==> src/rtl/lsu_pkg.sv <==
// Shared types and helpers for the load/store RAM front-end.
package lsu_pkg;

  typedef enum logic [1:0] {
    BYTE    = 2'd0,
    HALF    = 2'd1,
    WORD    = 2'd2,
    ILLEGAL = 2'd3
  } mem_size_e;

  typedef enum logic [2:0] {
    IDLE = 3'd0,
    LD0  = 3'd1,
    LD1  = 3'd2,
    ST1  = 3'd3,
    RSP  = 3'd4
  } lsu_state_e;

  // Byte-lane mask of an access before it is shifted by the address offset.
  function automatic logic [3:0] size_base_mask(input mem_size_e size);
    case (size)
      BYTE:    return 4'b0001;
      HALF:    return 4'b0011;
      WORD:    return 4'b1111;
      default: return 4'b0000;
    endcase
  endfunction

endpackage

==> src/rtl/lsu_ldfmt.sv <==
// Load formatter: merges two RAM beats, aligns by byte offset, then
// masks to the access size with sign or zero extension.
module lsu_ldfmt
  import lsu_pkg::*;
(
  input  logic [31:0] beat0,
  input  logic [31:0] beat1,
  input  logic [1:0]  off,
  input  mem_size_e   size,
  input  logic        is_unsigned,
  output logic [31:0] rdata
);

  logic [63:0] merged;

  assign merged = {beat1, beat0} >> {off, 3'b000};

  always_comb begin
    rdata = merged[31:0];
    case (size)
      BYTE:    rdata = {{24{~is_unsigned & merged[7]}}, merged[7:0]};
      HALF:    rdata = {{16{~is_unsigned & merged[15]}}, merged[15:0]};
      default: rdata = merged[31:0];
    endcase
  end

endmodule

==> src/rtl/lsu_ram_if.sv <==
// Load/store front-end onto a 32-bit byte-enabled single-port RAM.
// Define LSU_MISALIGNED_EN to split misaligned accesses into two beats.
module lsu_ram_if
  import lsu_pkg::*;
#(
  parameter int ADDR_WIDTH     = 32,
  parameter int RAM_ADDR_WIDTH = 10
) (
  input  logic                      clk,
  input  logic                      rst_n,
  input  logic                      req_valid,
  output logic                      req_ready,
  input  logic                      req_we,
  input  logic [ADDR_WIDTH-1:0]     req_addr,
  input  logic [1:0]                req_size,
  input  logic                      req_unsigned,
  input  logic [31:0]               req_wdata,
  output logic                      rsp_valid,
  output logic [31:0]               rsp_rdata,
  output logic                      rsp_err,
  output logic                      ram_en,
  output logic [3:0]                ram_we,
  output logic [RAM_ADDR_WIDTH-1:0] ram_addr,
  output logic [31:0]               ram_din,
  input  logic [31:0]               ram_dout
);

`ifdef LSU_MISALIGNED_EN
  localparam bit MISALIGNED_EN = 1'b1;
`else
  localparam bit MISALIGNED_EN = 1'b0;
`endif

  lsu_state_e state_reg, state_next;

  mem_size_e                 size_in;
  logic [1:0]                off_in;
  logic [RAM_ADDR_WIDTH-1:0] word_in;
  logic [7:0]                mask8_in;
  logic [63:0]               wide_in;
  logic                      split_in;
  logic                      illegal_in;
  logic                      accept;

  logic                      we_reg;
  logic [1:0]                off_reg;
  mem_size_e                 size_reg;
  logic                      uns_reg;
  logic [RAM_ADDR_WIDTH-1:0] word_reg;
  logic [31:0]               beat0_reg;
  logic [31:0]               rsp_rdata_reg;
  logic                      rsp_err_reg;
  logic [31:0]               fmt_rdata;
`ifdef LSU_MISALIGNED_EN
  logic                      split_reg;
  logic [3:0]                mask_hi_reg;
  logic [31:0]               din_hi_reg;
`endif

  // Address bits above the RAM range alias and are deliberately dropped.
  logic unused_addr_bits;
  assign unused_addr_bits = ^req_addr[ADDR_WIDTH-1:RAM_ADDR_WIDTH+2];

  assign size_in    = mem_size_e'(req_size);
  assign off_in     = req_addr[1:0];
  assign word_in    = req_addr[RAM_ADDR_WIDTH+1:2];
  assign mask8_in   = {4'b0000, size_base_mask(size_in)} << off_in;
  assign wide_in    = {32'd0, req_wdata} << {off_in, 3'b000};
  assign split_in   = |mask8_in[7:4];
  assign illegal_in = (size_in == ILLEGAL) || (split_in && !MISALIGNED_EN);

  assign req_ready = rst_n && (state_reg == IDLE);
  assign accept    = req_valid && req_ready;
  assign rsp_valid = (state_reg == RSP);
  assign rsp_rdata = rsp_rdata_reg;
  assign rsp_err   = rsp_err_reg;

  lsu_ldfmt u_ldfmt (
    .beat0       ((state_reg == LD1) ? beat0_reg : ram_dout),
    .beat1       (ram_dout),
    .off         (off_reg),
    .size        (size_reg),
    .is_unsigned (uns_reg),
    .rdata       (fmt_rdata)
  );

  always_comb begin
    state_next = state_reg;
    ram_en     = 1'b0;
    ram_we     = 4'b0000;
    ram_addr   = '0;
    ram_din    = '0;
    case (state_reg)
      IDLE: begin
        if (accept) begin
          if (illegal_in) begin
            state_next = RSP;
          end else begin
            // Beat 0 goes straight from the request in the accepting cycle.
            ram_en   = 1'b1;
            ram_addr = word_in;
            ram_we   = req_we ? mask8_in[3:0] : 4'b0000;
            ram_din  = wide_in[31:0];
            if (!req_we)
              state_next = LD0;
`ifdef LSU_MISALIGNED_EN
            else if (split_in)
              state_next = ST1;
`endif
            else
              state_next = RSP;
          end
        end
      end
      LD0: begin
`ifdef LSU_MISALIGNED_EN
        if (split_reg) begin
          ram_en     = 1'b1;
          ram_addr   = word_reg + RAM_ADDR_WIDTH'(1);
          state_next = LD1;
        end else begin
          state_next = RSP;
        end
`else
        state_next = RSP;
`endif
      end
`ifdef LSU_MISALIGNED_EN
      LD1: state_next = RSP;
      ST1: begin
        ram_en     = 1'b1;
        ram_we     = mask_hi_reg;
        ram_addr   = word_reg + RAM_ADDR_WIDTH'(1);
        ram_din    = din_hi_reg;
        state_next = RSP;
      end
`endif
      RSP:     state_next = IDLE;
      default: state_next = IDLE;
    endcase
  end

  always_ff @(posedge clk or negedge rst_n) begin
    if (!rst_n) begin
      state_reg     <= IDLE;
      we_reg        <= 1'b0;
      off_reg       <= 2'b00;
      size_reg      <= BYTE;
      uns_reg       <= 1'b0;
      word_reg      <= '0;
      beat0_reg     <= '0;
      rsp_rdata_reg <= '0;
      rsp_err_reg   <= 1'b0;
`ifdef LSU_MISALIGNED_EN
      split_reg     <= 1'b0;
      mask_hi_reg   <= 4'b0000;
      din_hi_reg    <= '0;
`endif
    end else begin
      state_reg <= state_next;
      if (accept) begin
        we_reg        <= req_we;
        off_reg       <= off_in;
        size_reg      <= size_in;
        uns_reg       <= req_unsigned;
        word_reg      <= word_in;
        rsp_rdata_reg <= '0;
        rsp_err_reg   <= illegal_in;
`ifdef LSU_MISALIGNED_EN
        split_reg     <= split_in;
        mask_hi_reg   <= req_we ? mask8_in[7:4] : 4'b0000;
        din_hi_reg    <= wide_in[63:32];
`endif
      end
      if (state_reg == LD0)
        beat0_reg <= ram_dout;
      if ((state_reg == LD0 && state_next == RSP) || state_reg == LD1)
        rsp_rdata_reg <= we_reg ? 32'd0 : fmt_rdata;
    end
  end

endmodule
==> config.mk <==
export PLATFORM = ihp-sg13g2
export DESIGN_NAME = lsu_ram_if
export DESIGN_NICKNAME = d
export VERILOG_FILES = /design/src/rtl/lsu_pkg.sv /design/src/rtl/lsu_ldfmt.sv /design/src/rtl/lsu_ram_if.sv
export SDC_FILE = /design/constraint.sdc
export NUM_CORES = 1
export LEC_CHECK = 0
export ABC_AREA = 1
export BUFFER_PORTS_ARGS = -buffer_cell sg13g2_buf_2
export CAP_MARGIN = 10
export CORE_MARGIN = 20
export CORE_UTILIZATION = 38
export CTS_CLUSTER_DIAMETER = 30
export DETAILED_ROUTE_END_ITERATION = 6
export GPL_TIMING_DRIVEN = 0
export PLACE_DENSITY = 0.65
export SYNTH_ARGS = -nofsm -noshare
export SYNTH_HDL_FRONTEND = slang
export SYNTH_HIERARCHICAL = 1
export SYNTH_SLANG_ARGS = --single-unit
==> constraint.sdc <==
create_clock -name clk -period 2.1 [get_ports clk]
set_clock_uncertainty 0.1 [all_clocks]
set_input_delay 0.105 -clock clk [delete_from_list [all_inputs] [get_ports clk]]
set_output_delay 0.105 -clock clk [all_outputs]
set_load 0.02 [all_outputs]
==> results_dict.tcl, run 1 <==
set metrics [dict create \
    synth_warnings 4 \
    core_sq_um 18200 \
    ff2ff_path_depth 12 \
    antenna_left 0 \
    fin_crit_sh_pct 91.3 \
    clkTransAtPathRegs_ns 0.05 \
    end_kind "output port" \
    final_common_cell "nand2_1" \
    synth_xor_xnor_area_share_pct 0 \
    gp_congestion 0.583 \
    cts-htree-levels 3 \
    max-vdd-ir-drop_uv 11300 \
    max_stage_delay_ns 0.25 \
    cp_data_required_time_ns 1.89 \
    synth_ff_type "dfrbpq_1" \
    reg2reg_from "size_reg[1]" \
    cp_top_family "buffers and inverters" \
    hold_path_startpoint "req_size[1]" \
    synthCells 657 \
    dieArea_sq_um 31800 \
    holdPathStages 3 \
    worstSkewPairLatency_ns 0.23 \
    antenna_found_initial 0 \
    powerDensity_nw_per_um2 271 \
    power_mw 2.51 \
    path_common_cell "buf_1" \
    cts_tree "done" \
    rrSetupSlack_ns 0.32 \
    r2r_end "rsp_rdata[18]" \
    postCtsResizedCells 0 \
    fin_tns_setup_ns 0 \
    status "finished clean" \
    synth.net_count 760 \
    grt_first_pass_wirelength_mm 34.3 \
    crit_path_max_fanout 8 \
    crit_chain "buf_2, buf_1, buf_1, nand2_2, nor2b_2, buf_8, nand2_2, buf_8, buf_1, buf_8, buf_1, nor2_2, buf_2" \
    crit_type "in -> out" \
    grt_usage_pct 9.62 \
    cp_num_buf_inv 9 \
    seqCellArea_sq_um 2010 \
    viasPerCell 5.64 \
    rows 35 \
    multi_input_area_sq_um 4130 \
    vias 4987 \
    grt_pass1_vias 4943 \
    drv_fanout 0 \
    grt_start_max_net_pins 9 \
    root_buffer "buf_4" \
    slew_viol_final 0 \
    synth_comb_area_leader "simple AND/OR/NAND/NOR gates" \
    cp.arrival_ns 1.71 \
    ys_types 25 \
    slew_headroom_pct 89.2 \
    utilization_pct 50.9 \
    overflow 0 \
    tightest_slew_ns 0.271 \
    largest_reg_flops 32 \
    drc 0 \
    layoutNonFillerInstCount 884 \
    crit_cells 13 \
    initial_utilization_pct 39.9 \
    p_leak_nw 601 \
    totalWireLength_mm 23.2 \
    hold_violations 0 \
    drive_gt1_share_pct 25.7 \
    setup_viol 0 \
    ys_seq_area_share_pct 27.6 \
    synth-seq-cells 41 \
    start_kind "input pin" \
    slowest_stage "buf_1" \
    rsz0062_at_grt "no" \
    cts-buffers-inserted 9 \
    synth_compound_area_share_pct 5.86 \
    synth_simple_gate_area_share_pct 50.9 \
    die_w_um 178 \
    synth_area_sq_um 7270 \
    diodes 0 \
    whs_endpoint "size_reg[1]" \
    num-fill-cells 1173 \
    min_path_type "in -> reg" \
    drv_cap 0 \
    dp.cells 865 \
    fin_crit_ns 1.92 \
    layout.nets 982 \
    dp_hpwl_mm 19.4 \
    die_h_um 178 \
    fmax_mhz 522 \
    firstDrtPassIters 4 \
    cts_sinks 41 \
    drtIter0Drc 295 \
    taps 0 \
    io_buffers 154 \
    synthMuxAreaShare_pct 0 \
    avgSynthCellArea_sq_um 11.1 \
    clockBufferDepth 2 \
    areaGrowthSynthToFinish_pct 27.6 \
    wl_per_cell_um 26.3 \
    io_pins 185 \
    final_cell_mix "nand2_1, buf_2, nand3_1" \
]
-- layer usage --
metal / global-route usage [%] / up-vias / part of all wire [%] / wire length (um)
Metal3: 15.4 / 210 / 44 / 10200
Metal4: 0.287 / 6 / 5.5 / 1270
Metal1: - / 2543 / - / -
Metal2: 23.8 / 2228 / 50 / 11700
Metal5: 0 / - / 0.21 / 48
-- per-stage QoR --
step | worst slack (ns) | hold slack (ns) | area (sq um)
floorplan | 1.03 | 0.0586 | 7270
global placement | 0.533 | 0.172 | 8670
detailed placement | 0.143 | 0.175 | 9060
CTS | 0.139 | 0.0433 | 9280
global route | 0.0241 | 0.0471 | 9280
finish | 0.183 | 0.0583 | 9280
-- timing repair --
item	CTS	global route
setup endpoints to repair	0	0
setup buffers	0	0
hold buffers	3	0
hold endpoints to repair	4	0
-- kinds of logic (layout without fill, tap and decap cells) --
logic type,count (synthesis),after routing
AOI/OAI and AO/OA,45,45
buffers and inverters,111,338
DFF,41,41
and+or+nand+nor,460,460
-- report_power, final --
group / internal (mW) / total (mW) / switching [mW]
registers: 1.16 / 1.19 / 0.0288
logic: 0.379 / 0.953 / 0.574
clock network: 0.168 / 0.375 / 0.206
-- synthesized netlist by cell type (11+ instances only) --
cell type	count	area [sq um]
a21oi_1	20	181
buf_1	44	319
buf_2	14	127
buf_8	16	377
dfrbpq_1	41	2010
inv_1	25	136
nand2_1	277	2010
nand3_1	104	943
nor2_1	11	79.8
nor2_2	14	152
nor2b_1	19	172
nor3_1	19	172
o21ai_1	17	154
-- how the worst max path moves through the flow --
stage / start / endpoint
after floorplan: size_reg[1] / rsp_rdata[27]
after global placement: rst_n / ram_din[25]
after detailed placement: rst_n / ram_din[27]
after CTS: rst_n / ram_din[27]
after global routing: rst_n / ram_din[24]
final: rst_n / ram_din[27]
-- tightest hold or removal path, stage by stage --
cell and delay [ns]:
buf_2 0.07, inv_1 0.10, a21oi_1 0.08
-- layout make-up --
| cell class | count | share of cell area (%) |
|---|---|---|
| multi-input combinational | 505 | 44.5 |
| sequential | 41 | 21.7 |
| timing repair buffer | 211 | 19.8 |
| buffer | 81 | 10.3 |
| inverter | 30 | 1.90 |
| clock buffer | 9 | 1.41 |
| clock inverter | 7 | 0.411 |
No activity file was read; power rests on OpenSTA's default activity.
==> run 2, diff against run 1 <==
--- a/config.mk
+++ b/config.mk
@@ -6,14 +6,13 @@
 export NUM_CORES = 1
 export LEC_CHECK = 0
 export ABC_AREA = 1
-export BUFFER_PORTS_ARGS = -buffer_cell sg13g2_buf_2
 export CAP_MARGIN = 10
 export CORE_MARGIN = 20
 export CORE_UTILIZATION = 38
 export CTS_CLUSTER_DIAMETER = 30
 export DETAILED_ROUTE_END_ITERATION = 6
+export DONT_BUFFER_PORTS = 1
 export GPL_TIMING_DRIVEN = 0
-export PLACE_DENSITY = 0.65
 export SYNTH_ARGS = -nofsm -noshare
 export SYNTH_HDL_FRONTEND = slang
 export SYNTH_HIERARCHICAL = 1
==> run 2 against run 1 <==
- cell count decreased by 17%
- critical endpoint is now ram_din[30]
- die area unchanged
- largest power group unchanged
- setup slack improved by 0.055 ns
- maximum frequency up 2.9%
- non-clock buffer count fell by 152
- sequential cell count unchanged
- core utilization shrank 7.5 points
- sequential power rose by 3%
- register-to-register slack is essentially flat
- sequential share of layout area grew 3.7 points
==> results_dict.tcl, run 2 (synthesis results as in run 1) <==
set metrics [dict create \
    crit_path_start "req_size[0]" \
    hold_violations 0 \
    place_area_sq_um 7610 \
    firstDrtPassIters 5 \
    num-fill-cells 1222 \
    cp_data_required_time_ns 1.89 \
    grt_pass1_vias 4398 \
    cp_top_family "buffers and inverters" \
    root_buffer "buf_4" \
    crit_type "in -> out" \
    diodes 0 \
    viasPerCell 6.18 \
    crit_chain "dlygate4sd3_1, buf_8, nand3_1, nand2_1, nand2_2, nand2_2, buf_8, buf_1, buf_8, buf_1, nor2_2" \
    die_h_um 178 \
    seq_power_share_pct 51.2 \
    fin_crit_sh_pct 88.7 \
    grt_usage_pct 9.16 \
    min_path_type "in -> reg" \
    dr_wl_metal4_mm 1.56 \
    cts-htree-levels 3 \
    drc 0 \
    cts-buffers-inserted 9 \
    rsz0062_at_grt "no" \
    routed.top_layer "Metal5" \
    pwr-share-clk_pct 15.8 \
    switching_share_pct 32.1 \
    clockBufferDepth 2 \
    antenna_left 0 \
    totalWireLength_mm 21.8 \
    fmax_mhz 537 \
    hold_path_startpoint "ram_dout[4]" \
    grt_first_pass_wirelength_mm 32.4 \
    drv_cap 0 \
    dp_hpwl_mm 17.9 \
    fin_crit_ns 1.86 \
    start_kind "input pin" \
    crit_cells 11 \
    rows 35 \
    gp_congestion 0.588 \
    path_common_cell "buf_8" \
    drtIter0Drc 362 \
    cp_num_buf_inv 6 \
    vias 4522 \
    wl_metal2_mm 10.3 \
    areaGrowthSynthToFinish_pct 8.83 \
    slew_viol_final 0 \
    die_w_um 178 \
    reg2reg_from "size_reg[1]" \
    p_comb_share_pct 33.0 \
    layout.nets 830 \
    final_cell_area_sq_um 7910 \
    drv_fanout 0 \
    cp.arrival_ns 1.66 \
    crit_path_max_fanout 8 \
    tightest_slew_ns 0.398 \
    powerDensity_nw_per_um2 304 \
    worstSkewPairLatency_ns 0.23 \
    p_leak_nw 669 \
    antenna_found_initial 0 \
    holdPathStages 5 \
    p_sw_mw 0.773 \
    intPower_mw 1.63 \
    slew_headroom_pct 84.1 \
    drive_gt1_share_pct 9.97 \
    ff2ff_path_depth 12 \
    max-vdd-ir-drop_uv 7660 \
    wl_per_cell_um 29.8 \
    overflow 0 \
    wl_metal3_mm 9.97 \
    io_pins 185 \
    taps 0 \
    dieArea_sq_um 31800 \
    initial_utilization_pct 39.9 \
    cts_tree "done" \
    slowest_stage "dlygate4sd3_1" \
    final_cell_mix "nand2_1, nand3_1, buf_1" \
    max_stage_delay_ns 0.38 \
    fin_tns_setup_ns 0 \
    end_kind "output port" \
    io_buffers 0 \
    grt_start_max_net_pins 42 \
    final_common_cell "nand2_1" \
    setup_viol 0 \
    clkTransAtPathRegs_ns 0.07 \
    core_sq_um 18200 \
    status "finished clean" \
    largest_reg_flops 32 \
    cts_sinks 41 \
]
[run 2: stage by stage]
step | setup slack (ns) | power [mW] | util (%) | std cells | hold WS, ns
2_1_floorplan | 1.03 | 1.77 | - | 657 | 0.0586
3_3_place_gp | 0.805 | 1.95 | 39.9 | 657 | 0.0632
3_5_place_dp | 0.351 | 2.01 | 41.8 | 704 | 0.0626
4_1_cts | 0.229 | 2.40 | 43.1 | 725 | 0.0203
5_1_grt | 0.141 | 2.53 | 43.4 | 732 | 0.0306
6_report | 0.237 | 2.41 | 43.4 | 732 | 0.0266
[run 2: timing repair]
| action | CTS | global route |
|---|---|---|
| hold endpoints to repair | 47 | 0 |
| endpoints found under the setup margin | 0 | 0 |
| setup buffers | 0 | 0 |
| gates resized for setup | 0 | 0 |
| hold buffers | 5 | 0 |
[run 2: routing by layer]
layer | GRT usage (%) | up-vias
Metal5 | 0 | -
Metal4 | 0.560 | 6
Metal3 | 14.8 | 256
Metal2 | 22.2 | 2022
Metal1 | - | 2238
[run 2: final timing paths]
kind                       slack, ns            end
hold / removal                  0.03   rsp_rdata[4]
max in group asynchronous       1.06  rsp_rdata[13]
setup reg to reg                0.32  rsp_rdata[27]
min in group asynchronous       0.53   rsp_rdata[2]
setup / recovery                0.24    ram_din[30]
hold reg to reg                 0.21    size_reg[0]
[run 2: worst min-delay path: stages]
cell	delay [ns]
buf_1	0.05
nand2_1	0.04
a22oi_1	0.06
nand2_1	0.04
nand2_1	0.05
[run 2: final cells by class]
| class | count | area, sq um | area share, % |
|---|---|---|---|
| clock inverters | 7 | 38.1 | 0.482 |
| plain buffers | 81 | 956 | 12.1 |
| clock buffers | 9 | 131 | 1.65 |
| multi-input cells | 505 | 4130 | 52.2 |
| flip-flops and latches | 41 | 2010 | 25.4 |
| repair buffers | 59 | 474 | 5.98 |
| inverters | 30 | 176 | 2.22 |
[run 2: power by group through the flow]
stage / combinational [mW] / sequential [mW] / clock, mW
after floorplan: 0.543 / 1.23 / 0
after global placement: 0.695 / 1.25 / 0
after detailed placement: 0.758 / 1.25 / 0
after CTS: 0.777 / 1.24 / 0.386
after global routing: 0.874 / 1.24 / 0.419
final: 0.795 / 1.23 / 0.379
==> run 3, diff against run 2 <==
--- a/config.mk
+++ b/config.mk
@@ -13,6 +13,7 @@
 export DETAILED_ROUTE_END_ITERATION = 6
 export DONT_BUFFER_PORTS = 1
 export GPL_TIMING_DRIVEN = 0
+export PLACE_DENSITY_LB_ADDON = 0.2
 export SYNTH_ARGS = -nofsm -noshare
 export SYNTH_HDL_FRONTEND = slang
 export SYNTH_HIERARCHICAL = 1
==> run 3 against run 2 <==
- critical path depth unchanged
- sequential power about the same
- count of clock-buffer cells in the layout unchanged
- via count down 0.69%
- setup slack better by 0.012 ns
- power down 0.86%
- non-clock buffer count unchanged
- critical endpoint is now ram_din[25]
- cell area up 0.21%
- combinational power about the same
- sequential share of layout area down 0.052 points
==> results_dict.tcl, run 3 (synthesis results as in run 1) <==
set metrics [dict create \
    cts-buffers-inserted 9 \
    areaGrowthSynthToFinish_pct 9.06 \
    layout.nets 830 \
    reg2reg_from "size_reg[1]" \
    metal4_usage_pct 0.818 \
    rows 35 \
    crit_type "in -> out" \
    gp_congestion 0.540 \
    final_common_cell "nand2_1" \
    firstDrtPassIters 5 \
    drtIter0Drc 365 \
    io_buffers 0 \
    core_sq_um 18200 \
    die_h_um 178 \
    drive_gt1_share_pct 9.97 \
    grt_start_max_net_pins 42 \
    fin_crit_ns 1.85 \
    fin_tns_setup_ns 0 \
    drv_cap 0 \
    endpoint "ram_din[25]" \
    wl_per_cell_um 29.9 \
    crit_chain "dlygate4sd3_1, buf_8, nand3_1, nand2_1, nand2_2, nand2_2, buf_8, buf_1, buf_8, buf_1, nor2_2" \
    start_kind "input pin" \
    place_area_sq_um 7610 \
    crit_path_start "req_size[0]" \
    grt_first_pass_wirelength_mm 32.1 \
    status "finished clean" \
    drv_fanout 0 \
    dp_hpwl_mm 18.0 \
    hold_violations 0 \
    cts-htree-levels 3 \
    r2r_end "rsp_rdata[19]" \
    powerDensity_nw_per_um2 301 \
    slew_viol_final 0 \
    p_leak_nw 670 \
    final_cell_mix "nand2_1, nand3_1, buf_1" \
    end_kind "output port" \
    dieArea_sq_um 31800 \
    utilization_pct 43.5 \
    largest_reg_flops 32 \
    setup_viol 0 \
    hold-worst-slack_ns 0.0362 \
    cp_data_required_time_ns 1.89 \
    tightest_slew_ns 0.380 \
    slew_headroom_pct 84.8 \
    viasPerCell 6.11 \
    cp.arrival_ns 1.65 \
    taps 0 \
    max_stage_delay_ns 0.37 \
    path_common_cell "buf_8" \
    worstSkewPairLatency_ns 0.23 \
    ff2ff_path_depth 12 \
    clkTransAtPathRegs_ns 0.04 \
    die_w_um 178 \
    cts_tree "done" \
    root_buffer "buf_4" \
    top_usage_layer "Metal2" \
    final_cell_area_sq_um 7930 \
    vias 4491 \
    min_path_type "in -> reg" \
    grtUsagemetal2_pct 22.0 \
    rsz0062_at_grt "no" \
    max-vdd-ir-drop_uv 3340 \
    antenna_found_initial 1 \
    grt_usage_pct 9.12 \
    cts_setup_buffers 0 \
    io_pins 185 \
    crit_path_max_fanout 8 \
    fin_crit_sh_pct 88.1 \
    fmax_mhz 540 \
    totalWireLength_mm 22.0 \
    rrSetupSlack_ns 0.30 \
    cts_sinks 41 \
    antenna_left 0 \
    gr-usage-metal3_pct 14.6 \
    clockBufferDepth 2 \
    slowest_stage "dlygate4sd3_1" \
    overflow 0 \
    grt_pass1_vias 4456 \
    drc 0 \
    initial_utilization_pct 39.9 \
]
==> run 3: repair_timing <==
item,CTS,global route
endpoints found under the hold margin,47,0
resized for setup,0,0
hold buffers,5,0
==> run 3: area by class of cell <==
class,instances,area [sq um]
clock inverters,7,38.1
diodes,3,16.3
repair buffers,59,474
clock buffers,9,131
multi-input cells,505,4130
inverters,30,176
plain buffers,81,956
flip-flops and latches,41,2010
fillers,1220,10300
==> run 3: layer usage <==
metal	share of wire, %	routed length (um)
Metal4	6.8	1490
Metal3	44	9680
Metal2	49	10700
Metal5	0.35	76
==> run 3: worst min-delay path by stage <==
stage           startpoint            to  slack (ns)  depth (start not counted)
3_3_place_gp        req_we  state_reg[0]        0.07                          1
2_1_floorplan       req_we  state_reg[0]        0.06                          1
6_report       req_addr[1]  state_reg[2]        0.04                          4
4_1_cts        req_addr[1]  state_reg[2]        0.03                          4
5_1_grt        req_addr[1]  state_reg[2]        0.03                          4
3_5_place_dp        req_we  state_reg[0]        0.07                          1
==> run 3: critical path: cells and delay by family <==
family | cells | cell delay [ns]
simple gates | 5 | 0.43
buf+inv | 6 | 1.09
==> run 3: per-stage QoR <==
step           worst slack (ns)  cells  total power, mW
6_report                  0.250    735             2.39
4_1_cts                   0.252    725             2.39
3_3_place_gp              0.833    657             1.95
2_1_floorplan              1.03    657             1.77
5_1_grt                   0.135    735             2.52
3_5_place_dp              0.301    704             2.01
==> run 3: report_power, final <==
group,internal (mW),total [mW],switching [mW]
Clock,0.168,0.357,0.189
Combinational,0.306,0.795,0.489
Sequential,1.16,1.23,0.0744
Total,1.63,2.39,0.752
